===== src/rtl/add_sub_pkg.sv =====
// Shared definitions for the serial adder/subtractor family: FSM encoding and
// sizing helpers derived from WIDTH and CHUNK.
package add_sub_pkg;

    typedef enum logic {
        ST_IDLE = 1'b0,
        ST_RUN  = 1'b1
    } state_e;

    function automatic int unsigned nchunk(input int unsigned width, input int unsigned chunk);
        return width / chunk;
    endfunction

    // Counter width for n chunks; never narrower than one bit.
    function automatic int unsigned cnt_width(input int unsigned n);
        return (n <= 2) ? 1 : $clog2(n);
    endfunction

endpackage


===== src/rtl/add_chunk.sv =====
// Combinational CHUNK-bit ripple adder. Also exposes the carry into the top bit
// so callers can derive signed overflow.
module add_chunk #(
    parameter int unsigned CHUNK = 1
) (
    input  logic [CHUNK-1:0] x,
    input  logic [CHUNK-1:0] y,
    input  logic             cin,
    output logic [CHUNK-1:0] s,
    output logic             cout,
    output logic             c_msb_in
);

    logic [CHUNK:0] c;

    always_comb begin
        s    = '0;
        c    = '0;
        c[0] = cin;
        for (int i = 0; i < CHUNK; i++) begin
            s[i]   = x[i] ^ y[i] ^ c[i];
            c[i+1] = (x[i] & y[i]) | (c[i] & (x[i] ^ y[i]));
        end
    end

    assign cout     = c[CHUNK];
    assign c_msb_in = c[CHUNK-1];

endmodule


===== src/rtl/serial_add_sub.sv =====
// Multi-cycle two's-complement adder/subtractor: CHUNK bits per clock with a
// start/busy/done handshake, reporting carry (no-borrow on sub) and signed overflow.
module serial_add_sub
    import add_sub_pkg::*;
#(
    parameter int unsigned WIDTH = 8,
    parameter int unsigned CHUNK = 1
) (
    input  logic             clk,
    input  logic             rst,
    input  logic             start,
    input  logic [WIDTH-1:0] a,
    input  logic [WIDTH-1:0] b,
    input  logic             sub,
    output logic             busy,
    output logic             done,
    output logic [WIDTH-1:0] result,
    output logic             cout,
    output logic             ovf
);

    localparam int unsigned NCHUNK = nchunk(WIDTH, CHUNK);
    localparam int unsigned CW     = cnt_width(NCHUNK);

    if (WIDTH < 2 || (WIDTH % CHUNK) != 0) begin : g_bad_param
        $error("serial_add_sub: WIDTH must be >= 2 and a multiple of CHUNK");
    end

    state_e           state_q;
    logic [WIDTH-1:0] a_q;
    logic [WIDTH-1:0] b_q;
    logic [WIDTH-1:0] acc_q;
    logic             sub_q;
    logic             carry_q;
    logic [CW-1:0]    cnt_q;

    logic [CHUNK-1:0] sum_chunk;
    logic             c_out;
    logic             c_msb;
    logic [WIDTH-1:0] acc_next;

    add_chunk #(
        .CHUNK(CHUNK)
    ) u_add_chunk (
        .x       (a_q[CHUNK-1:0]),
        .y       (b_q[CHUNK-1:0] ^ {CHUNK{sub_q}}),
        .cin     (carry_q),
        .s       (sum_chunk),
        .cout    (c_out),
        .c_msb_in(c_msb)
    );

    // Sum chunks enter at the top so the first (least significant) chunk ends at bit 0.
    assign acc_next = (WIDTH'(sum_chunk) << (WIDTH - CHUNK)) | (acc_q >> CHUNK);

    always_ff @(posedge clk or posedge rst) begin
        if (rst) begin
            state_q <= ST_IDLE;
            a_q     <= '0;
            b_q     <= '0;
            acc_q   <= '0;
            sub_q   <= 1'b0;
            carry_q <= 1'b0;
            cnt_q   <= '0;
            busy    <= 1'b0;
            done    <= 1'b0;
            result  <= '0;
            cout    <= 1'b0;
            ovf     <= 1'b0;
        end else begin
            done <= 1'b0;
            case (state_q)
                ST_IDLE: begin
                    if (start) begin
                        a_q     <= a;
                        b_q     <= b;
                        sub_q   <= sub;
                        carry_q <= sub;
                        acc_q   <= '0;
                        cnt_q   <= '0;
                        busy    <= 1'b1;
                        state_q <= ST_RUN;
                    end
                end
                ST_RUN: begin
                    a_q     <= a_q >> CHUNK;
                    b_q     <= b_q >> CHUNK;
                    acc_q   <= acc_next;
                    carry_q <= c_out;
                    cnt_q   <= cnt_q + 1'b1;
                    if (cnt_q == CW'(NCHUNK - 1)) begin
                        result  <= acc_next;
                        cout    <= c_out;
                        ovf     <= c_msb ^ c_out;
                        done    <= 1'b1;
                        busy    <= 1'b0;
                        state_q <= ST_IDLE;
                    end
                end
                default: state_q <= ST_IDLE;
            endcase
        end
    end

endmodule

===== config.mk =====
export PLATFORM = ihp-sg13g2
export DESIGN_NAME = serial_add_sub
export DESIGN_NICKNAME = d
export VERILOG_FILES = /design/src/rtl/add_sub_pkg.sv /design/src/rtl/add_chunk.sv /design/src/rtl/serial_add_sub.sv
export SDC_FILE = /design/constraint.sdc
export NUM_CORES = 1
export LEC_CHECK = 0
export BUFFER_PORTS_ARGS = -buffer_cell sg13g2_buf_2
export CAP_MARGIN = 15
export CORE_MARGIN = 24
export CORE_UTILIZATION = 25
export CTS_CLUSTER_SIZE = 5
export DETAILED_ROUTE_END_ITERATION = 8
export PLACE_DENSITY = 0.43
export SLEW_MARGIN = 5
export SYNTH_ARGS = -nofsm -noshare
export SYNTH_HDL_FRONTEND = slang
export SYNTH_SLANG_ARGS = --single-unit

===== constraint.sdc =====
create_clock -name clk -period 2.08 [get_ports clk]
set_input_delay 0.312 -clock clk [delete_from_list [all_inputs] [get_ports clk]]
set_output_delay 0.312 -clock clk [all_outputs]
set_load 0.05 [all_outputs]

**Word-level counts from Yosys, hierarchy flattened**

Cells that the tools add are included.

- $add $sub $neg: 1
- $mul: 0
- Div/mod/pow operators: 0
- Magnitude comparators: 0
- Equality and inequality tests: 3
- Shift operators: 0
- Muxes and demuxes: 18
- Bitwise gates (word level): 9
- Reduce and logical (&&, ||, !) cells: 3

Operators by type and width:

| kind | number |
|---|---|
| 8-bit case mux with 2 select lines | 3 |
| 8-bit 2-to-1 mux | 3 |
| 8-bit by 7-bit bitwise OR with 8-bit output | 1 |
| 1-bit 2-to-1 mux | 7 |
| 1-bit case mux with 2 select lines | 3 |
| 3-bit case mux with 2 select lines | 1 |
| 2-bit AND reduction | 3 |
| 1-bit bitwise XOR | 4 |
| 3-bit by 1-bit adder with 3-bit output (second input constant) | 1 |
| 3-bit == test (second input constant) | 1 |
| 3-bit 2-to-1 mux | 1 |
| 1-bit bitwise AND | 2 |
| 2-bit by 1-bit inequality test with 1-bit output (second input constant) | 1 |
| 2-bit inequality test (second input constant) | 1 |
| 1-bit inverter | 1 |
| 1-bit bitwise OR | 1 |

- Register bits after elaboration: 42
- Latch bits: 0
- Bits in writable memories: 0
- ROM bits: 0
- Bits of input ports: 20
- Output and inout port bits: 12
- Word-level logic and storage cells: 46
- Memories: 0

**Logic depth before layout (Yosys ltp)**

Gate-level depths: netlist (run 1).

- Word-level depth: 5
- Mapped depth: 6
- Mapped depth without buffers: 4

**Modules after synthesis**

A second synthesis (run 1) with hierarchy kept.

- Cells, all modules: 178
- Area total of the unflattened synthesis: 3327.6 sq um

Modules (own cells, without submodules):

| module | times used | cells each | area an instance (sq um) | sequential area each (sq um) |
|---|---|---|---|---|
| serial_add_sub | 1 | 172 | 3267.7 | 2008.5 |
| add_chunk | 1 | 6 | 59.9 | 0.0 |

**Worst setup path before layout (run 1)**

OpenSTA, ideal clock, no wires.

- Path kind: input port to flip-flop
- From: in start
- To: reg b_q[5]
- Setup time: 128 ps
- Arrival time: 723 ps
- Path slack: 1229 ps
- Cell stages on the path: 4
- Buffers on the path: 2
- Path through: buf_1 > buf_1 > a21oi_1 > o21ai_1

- Longest elaborated chain between the ends: 1

RTL lines:

| element | line | RTL |
|---|---|---|
| from (decl) | serial_add_sub.sv:11 | `input logic start,` |
| 2-bit inequality test (no source line) | n/a |  |
| to (signal assigned) | serial_add_sub.sv:87 | `b_q <= b_q >> CHUNK;` |
| to (decl) | serial_add_sub.sv:31 | `logic [WIDTH-1:0] b_q;` |

No other way between the ends.
A chain may end at the register's enable or synchronous reset.

**Final worst setup path (run 1)**

- From: reg state_q
- To: reg result[7]

- Longest elaborated chain between the ends: 1

RTL lines:

| element | line | RTL |
|---|---|---|
| from (decl) | serial_add_sub.sv:29 | `state_e state_q;` |
| from (signal assigned) | serial_add_sub.sv:58 | `state_q <= ST_IDLE;` |
| from (signal assigned) | serial_add_sub.sv:82 | `state_q <= ST_RUN;` |
| from (signal assigned) | serial_add_sub.sv:97 | `state_q <= ST_IDLE;` |
| 2-bit AND reduction (no source line) | n/a |  |
| to (signal assigned) | serial_add_sub.sv:92 | `result <= acc_next;` |
| to (decl) | serial_add_sub.sv:17 | `output logic [WIDTH-1:0] result,` |

No other way between the ends.

==> results of run 1 <==
-- metrics by stage --
stage | hold slack [ns] | setup WS, ns | area (sq um) | std cells
after floorplan | 0.260 | 0.846 | 3310 | 178
after global routing | 0.238 | 0.920 | 3820 | 236
after CTS | 0.248 | 1.02 | 3820 | 236
after detailed placement | 0.271 | 0.947 | 3650 | 220
after global placement | 0.274 | 0.966 | 3650 | 220
final | 0.262 | 1.03 | 3820 | 236
-- layout make-up --
type,count,area share [%]
Sequential cell,41,52.6
Multi-Input combinational cell,120,30.4
Timing Repair Buffer,53,11.5
Clock buffer,9,3.42
Clock inverter,7,0.998
Inverter,6,0.998
-- layer usage --
metal | wire length, microns | track usage, % | vias to the layer above
Metal5 | 0 | 0 | -
Metal4 | 17 | 0 | 0
Metal2 | 2750 | 6.99 | 582
Metal1 | - | - | 745
Metal3 | 3050 | 5.99 | 6
-- placed cells by master (no fill, tap or decap), drive strengths merged --
cell type / n
a21o: 1
a21oi: 23
a22oi: 2
buf: 62
dfrbpq: 41
inv: 13
mux2: 11
nand2: 30
nand2b: 4
nand4: 2
nor2: 2
nor2b: 17
o21ai: 25
xnor2: 2
xor2: 1
-- worst reg2reg max path: cells and delay by family (launching register included) --
family	cells	stage delay, ns
buffers and inverters	2	0.25
flip-flops	1	0.26
multiplexers	1	0.20
AND/OR/NAND/NOR	1	0.23
-- sequential cells by signal (all words and copies together), names as in the netlist --
register  cells
busy          1
carry_q       1
acc_q         7
ovf           1
done          1
cnt_q         3
b_q           8
sub_q         1
result        8
a_q           8
cout          1
state_q       1
-- worst min path at each step --
stage                     slack [ns]   start     end
final                           0.26    b[7]  b_q[7]
after global placement          0.27  a_q[3]  a_q[2]
after global routing            0.24    a[7]  a_q[7]
after detailed placement        0.27  a_q[1]  a_q[0]
after CTS                       0.25    b[7]  b_q[7]
after floorplan                 0.26  a_q[1]  a_q[0]
-- power by group --
part	total, mW	switching [mW]	internal (mW)
combinational	0.805	0.461	0.343
sequential	1.67	0.139	1.53
clock	0.356	0.187	0.169
total	2.83	0.787	2.04
-- Yosys cell counts, drive strengths merged --
master | instances | share of area [%]
xnor2 | 2 | 0.88
xor2 | 1 | 0.44
dfrbpq | 41 | 61
nand2 | 30 | 6.6
mux2 | 11 | 6.1
buf | 11 | 3.1
nor2 | 2 | 0.44
a21oi | 23 | 6.3
nand4 | 2 | 0.66
o21ai | 25 | 6.8
a21o | 1 | 0.38
nand2b | 4 | 1.1
nor2b | 17 | 4.7
inv | 6 | 1.2
a22oi | 2 | 0.66
-- kinds of logic after synthesis --
| logic type | Yosys count | synth area share, % |
|---|---|---|
| AND/OR/NAND/NOR | 55 | 13.4 |
| multiplexers | 11 | 6.14 |
| flip-flops | 41 | 60.7 |
| XOR/XNOR | 3 | 1.32 |
| AO/OA/AOI/OAI | 51 | 14.2 |
| buffers and inverters | 17 | 4.27 |
==> flow_summary.yaml, run 1 <==
critical_path:
  crit_type: "flip-flop to flip-flop"
  path_buf_inv: 2
  crit_chain: "nand4_1 > inv_4 > buf_1 > mux2_1"
  worstReg2RegEnd: "result[7]"
  max_stage_delay_ns: 0.26
  arrival_ns: 1.16
  slowest_stage: "dfrbpq_1"
  worst-path-max-fanout: 8
  crit_start: "state_q"
  crit_cells: 4
  setup.worst_path.end: "result[7]"
  worstPathRequired_ns: 2.19
  start_kind: "flip-flop"
  endpoint_kind: "flip-flop"
  critPathTopFamily: "flip-flops"
  r2r_cells: 4
  r2r-start: "state_q"
  reg2reg_slack_ns: 1.03
sta:
  setup_tns_ns: 0
  fmax_mhz: 954
  relSlewSlack_pct: 88.2
  hold_violations: 0
  worst_slew_pin_slew_ns: 0.296
  setup_viol: 0
  fin_skew_ns: 0.00587
  drv_fanout: 0
  finalCritPeriodShare_pct: 50.4
  grt_setup_unrepaired: "no"
  drv_slew: 0
  min_period_ns: 1.05
synth:
  netlist_area_sq_um: 3310
  synth_nets: 198
  synth.avg_cell_area_sq_um: 18.6
  ys_seq_elements: 41
  synth_cells: 178
  ys_seq_area_share_pct: 60.7
  synth_warnings: 1
  yosysUniqueCellTypes: 19
cells_and_area:
  fill_cells: 858
  multi_input_area_sq_um: 1160
  regArea_sq_um: 2010
  drive_gt1_share_pct: 18.2
  final_core_util_pct: 30.4
  diodes: 0
  synthToLayoutAreaGrowth_pct: 15.3
  nets: 251
global_routing:
  grt_use_total_pct: 3.23
  grt_overflow: 0
  grt_max_degree: 9
  grt_pass1_vias: 1471
  antenna_found_initial: 0
  grt_pass1_wl_mm: 9.31
die:
  core_sq_um: 12600
  placementRows: 29
  die_w_microns: 163
  die_area_sq_um: 26600
  start_util_pct: 26.3
  tap_cells: 0
  dieHeight_microns: 163
  pin_count: 32
clocking:
  cts_resized: 0
  clk_latency_ns: 0.23
  ctsHoldBuffers: 0
  cts_setup_buffers: 0
  htreeDepth: 3
  cts.path.max_buffers: 2
  cts.sinks: 41
  root_buffer: "buf_4"
  cts_buffers: 9
  clk_pin_slew_ns: 0.04
  cts_tree: "done"
status:
  status: "completed"
placed_design:
  port_buffers: 31
  dpl.hpwl_mm: 4.45
  routabilityCongestion: 0.500
power_and_ir_drop:
  power.total_mw: 2.83
  power_density_nw_per_um2: 741
  power.leakage_nw: 560
  peakVddDrop_mv: 4.49
routing:
  drt_wl_total_mm: 5.82
  drc: 0
  vias: 1333
  via_per_inst: 5.65
  wire_per_inst_microns: 24.7
  drtIter0Drc: 50
  ant_nets: 0
  drt_pass1_iterations: 4
flow_run:
  cap_violations: 0
hold_path:
  hold_depth: 3
  hold_class: "primary input to flip-flop"
Power figures use the tool's default switching activity.
==> run 2, diff against run 1 <==
--- a/config.mk
+++ b/config.mk
@@ -5,6 +5,7 @@
 export SDC_FILE = /design/constraint.sdc
 export NUM_CORES = 1
 export LEC_CHECK = 0
+export ABC_AREA = 1
 export BUFFER_PORTS_ARGS = -buffer_cell sg13g2_buf_2
 export CAP_MARGIN = 15
 export CORE_MARGIN = 24
==> constraint.sdc (replaced) <==
create_clock -name clk -period 1.1 [get_ports clk]
set_input_delay 0.165 -clock clk [delete_from_list [all_inputs] [get_ports clk]]
set_output_delay 0.165 -clock clk [all_outputs]
set_load 0.05 [all_outputs]
==> run 2 against run 1 <==
  * Critical path depth increased by 2
  * Wire length decreased by 2.8%
  * Clock power increased by 92%
  * Area after synthesis decreased by 3.3%
  * Critical path type unchanged
  * Critical endpoint is now result[3]
  * Combinational power increased by 80%
  * Sequential power increased by 87%
==> flow_summary.yaml, run 2 <==
sta:
  relSlewSlack_pct: 91.2
  worst_slew_pin_slew_ns: 0.220
  setup_viol: 0
  fin_skew_ns: 0.00628
  min_period_ns: 0.997
  setup_tns_ns: 0
  layout_setup_ws_ns: 0.103
  hold_violations: 0
  fmax_mhz: 1000
  drv_fanout: 0
  finalCritPeriodShare_pct: 90.6
  grt_setup_unrepaired: "no"
  drv_slew: 0
power_and_ir_drop:
  peakVddDrop_mv: 12.7
  power_density_nw_per_um2: 1400
  power.leakage_nw: 548
cells_and_area:
  drive_gt1_share_pct: 20.9
  final_cell_mix: "67 x nand2_1, 41 x dfrbpq_1, 33 x buf_2, 21 x inv_1, 18 x nand3_1"
  synthToLayoutAreaGrowth_pct: 17.4
  reg_top3: "a_q (8), b_q (8), result (8)"
  nets: 264
  diodes: 0
  mostFrequentLayoutCell: "nand2_1"
synth:
  synth_area_leader_cell: "dfrbpq_1"
  synth.avg_cell_area_sq_um: 17.1
  ys_seq_area_share_pct: 62.8
  synth_nets: 207
  synth.top_cells.by_area: "dfrbpq_1 63%, nand2_1 15%, nand3_1 5.1%, o21ai_1 3.4%, inv_1 2.4%"
  yosysMostFrequentCell: "nand2_1"
  ys_top_cells_by_count: "67 x nand2_1, 41 x dfrbpq_1, 18 x nand3_1"
  netlist_area_sq_um: 3200
  yosysUniqueCellTypes: 21
  synth_cells: 187
  synth_top_area_share_pct: 62.8
  synth-main-ff-cell: "dfrbpq_1"
  synth_warnings: 1
  ys_seq_elements: 41
clocking:
  cts_resized: 0
  clk_latency_ns: 0.23
  cts_setup_buffers: 0
  cts.path.max_buffers: 2
  ctsHoldBuffers: 0
  cts_tree: "done"
  htreeDepth: 3
  root_buffer: "buf_4"
  cts_buffers: 9
  clk_pin_slew_ns: 0.05
  cts.sinks: 41
global_routing:
  grt_max_degree: 9
  grt_pass1_vias: 1462
  metal2_usage_pct: 7.80
  metal4_usage_pct: 0
  grt_pass1_wl_mm: 9.28
  grt_use_total_pct: 3.27
  grt.metal3_usage_pct: 5.53
  antenna_found_initial: 0
  top_usage_layer: "Metal2"
  grt_overflow: 0
routing:
  drtIter0Drc: 47
  vias: 1308
  wire_per_inst_microns: 22.7
  drc: 0
  drt_wl_total_mm: 5.66
  drt_pass1_iterations: 4
  via_per_inst: 5.25
  ant_nets: 0
critical_path:
  slowest_stage: "dfrbpq_1"
  worst-path-max-fanout: 8
  crit_type: "flip-flop to flip-flop"
  max_stage_delay_ns: 0.26
  worstPathRequired_ns: 1.21
  arrival_ns: 1.10
  crit_chain: "nand3_1 > nor2b_2 > buf_4 > buf_2 > nor2_1 > a21oi_1"
  start_kind: "flip-flop"
  endpoint_kind: "flip-flop"
die:
  start_util_pct: 25.9
  tap_cells: 0
  placementRows: 29
  dieHeight_microns: 161
  pin_count: 32
  die_w_microns: 161
  core_sq_um: 12400
  die_area_sq_um: 26000
hold_path:
  hold_class: "primary input to flip-flop"
placed_design:
  dp_slack_ns: 0.123
  routabilityCongestion: 0.475
  port_buffers: 31
  dpl.hpwl_mm: 4.34
flow_run:
  cap_violations: 0
status:
  status: "completed"
[run 2: changes by cell type in the layout (fill, tap and decap cells not counted), sizes merged, moves of 10 or more]
cell   change
nand2     +38
nand3     +18
a21oi     -15
nor2b     -15
o21ai     -13
inv       +10
mux2      -10
[run 2: stage by stage]
stage | instances | area [sq um] | total power [mW] | hold slack (ns) | utilization [%]
after detailed placement | 233 | 3590 | 4.65 | 0.282 | 29.0
after global routing | 249 | 3760 | 5.61 | 0.0857 | 30.4
after floorplan | 187 | 3200 | 4.22 | 0.264 | -
after CTS | 249 | 3760 | 5.34 | 0.0925 | 30.4
after global placement | 233 | 3590 | 4.64 | 0.281 | 29.0
final | 249 | 3760 | 5.26 | 0.105 | 30.4
[run 2: worst max-delay path, delay by kind of cell (launching register included)]
kind / cells / cell delay (ns)
and+or+nand+nor: 3 / 0.32
buffers and inverters: 2 / 0.24
AOI/OAI and AO/OA: 1 / 0.06
DFF: 1 / 0.26
[run 2: cell families (layout without fill, tap and decap cells)]
kind of cell	after synthesis	in the layout	synth area share [%]
multiplexers	1	1	0.567
AND/OR/NAND/NOR	98	98	23.8
flip-flops	41	41	62.8
AO/OA/AOI/OAI	23	23	6.74
XOR/XNOR	1	1	0.454
buffers and inverters	23	85	5.73
[run 2: power by group]
| group | switching, mW | internal (mW) | total [mW] |
|---|---|---|---|
| Clock | 0.362 | 0.320 | 0.683 |
| Sequential | 0.213 | 2.92 | 3.13 |
| Combinational | 0.932 | 0.518 | 1.45 |
[run 2: worst paths after layout]
kind / from / endpoint / depth (start not counted) / slack, ns
setup / recovery: state_q / result[3] / 6 / 0.10
min in group asynchronous: rst / acc_q[3] / 2 / 0.19
hold / removal: a[7] / a_q[7] / 3 / 0.11
setup reg to reg: state_q / result[3] / 6 / 0.10
max in group asynchronous: rst / result[3] / 4 / 0.61
hold reg to reg: a_q[7] / a_q[7] / 2 / 0.29
[run 2: area by class of cell]
type	count	area (sq um)
Clock buffer	9	131
Inverter	16	90.7
Timing Repair Buffer	53	481
Sequential cell	41	2010
Clock inverter	7	38.1
Multi-Input combinational cell	123	1010
Fill cell	858	8610
[run 2: per-layer routing]
metal   vias to the layer above  wire length, microns  share of wire, %
Metal1                      751                     -                 -
Metal2                      557                  3050                54
Metal3                        0                  2610                46
Metal4                        0                     0                 0
Metal5                        -                     0                 0
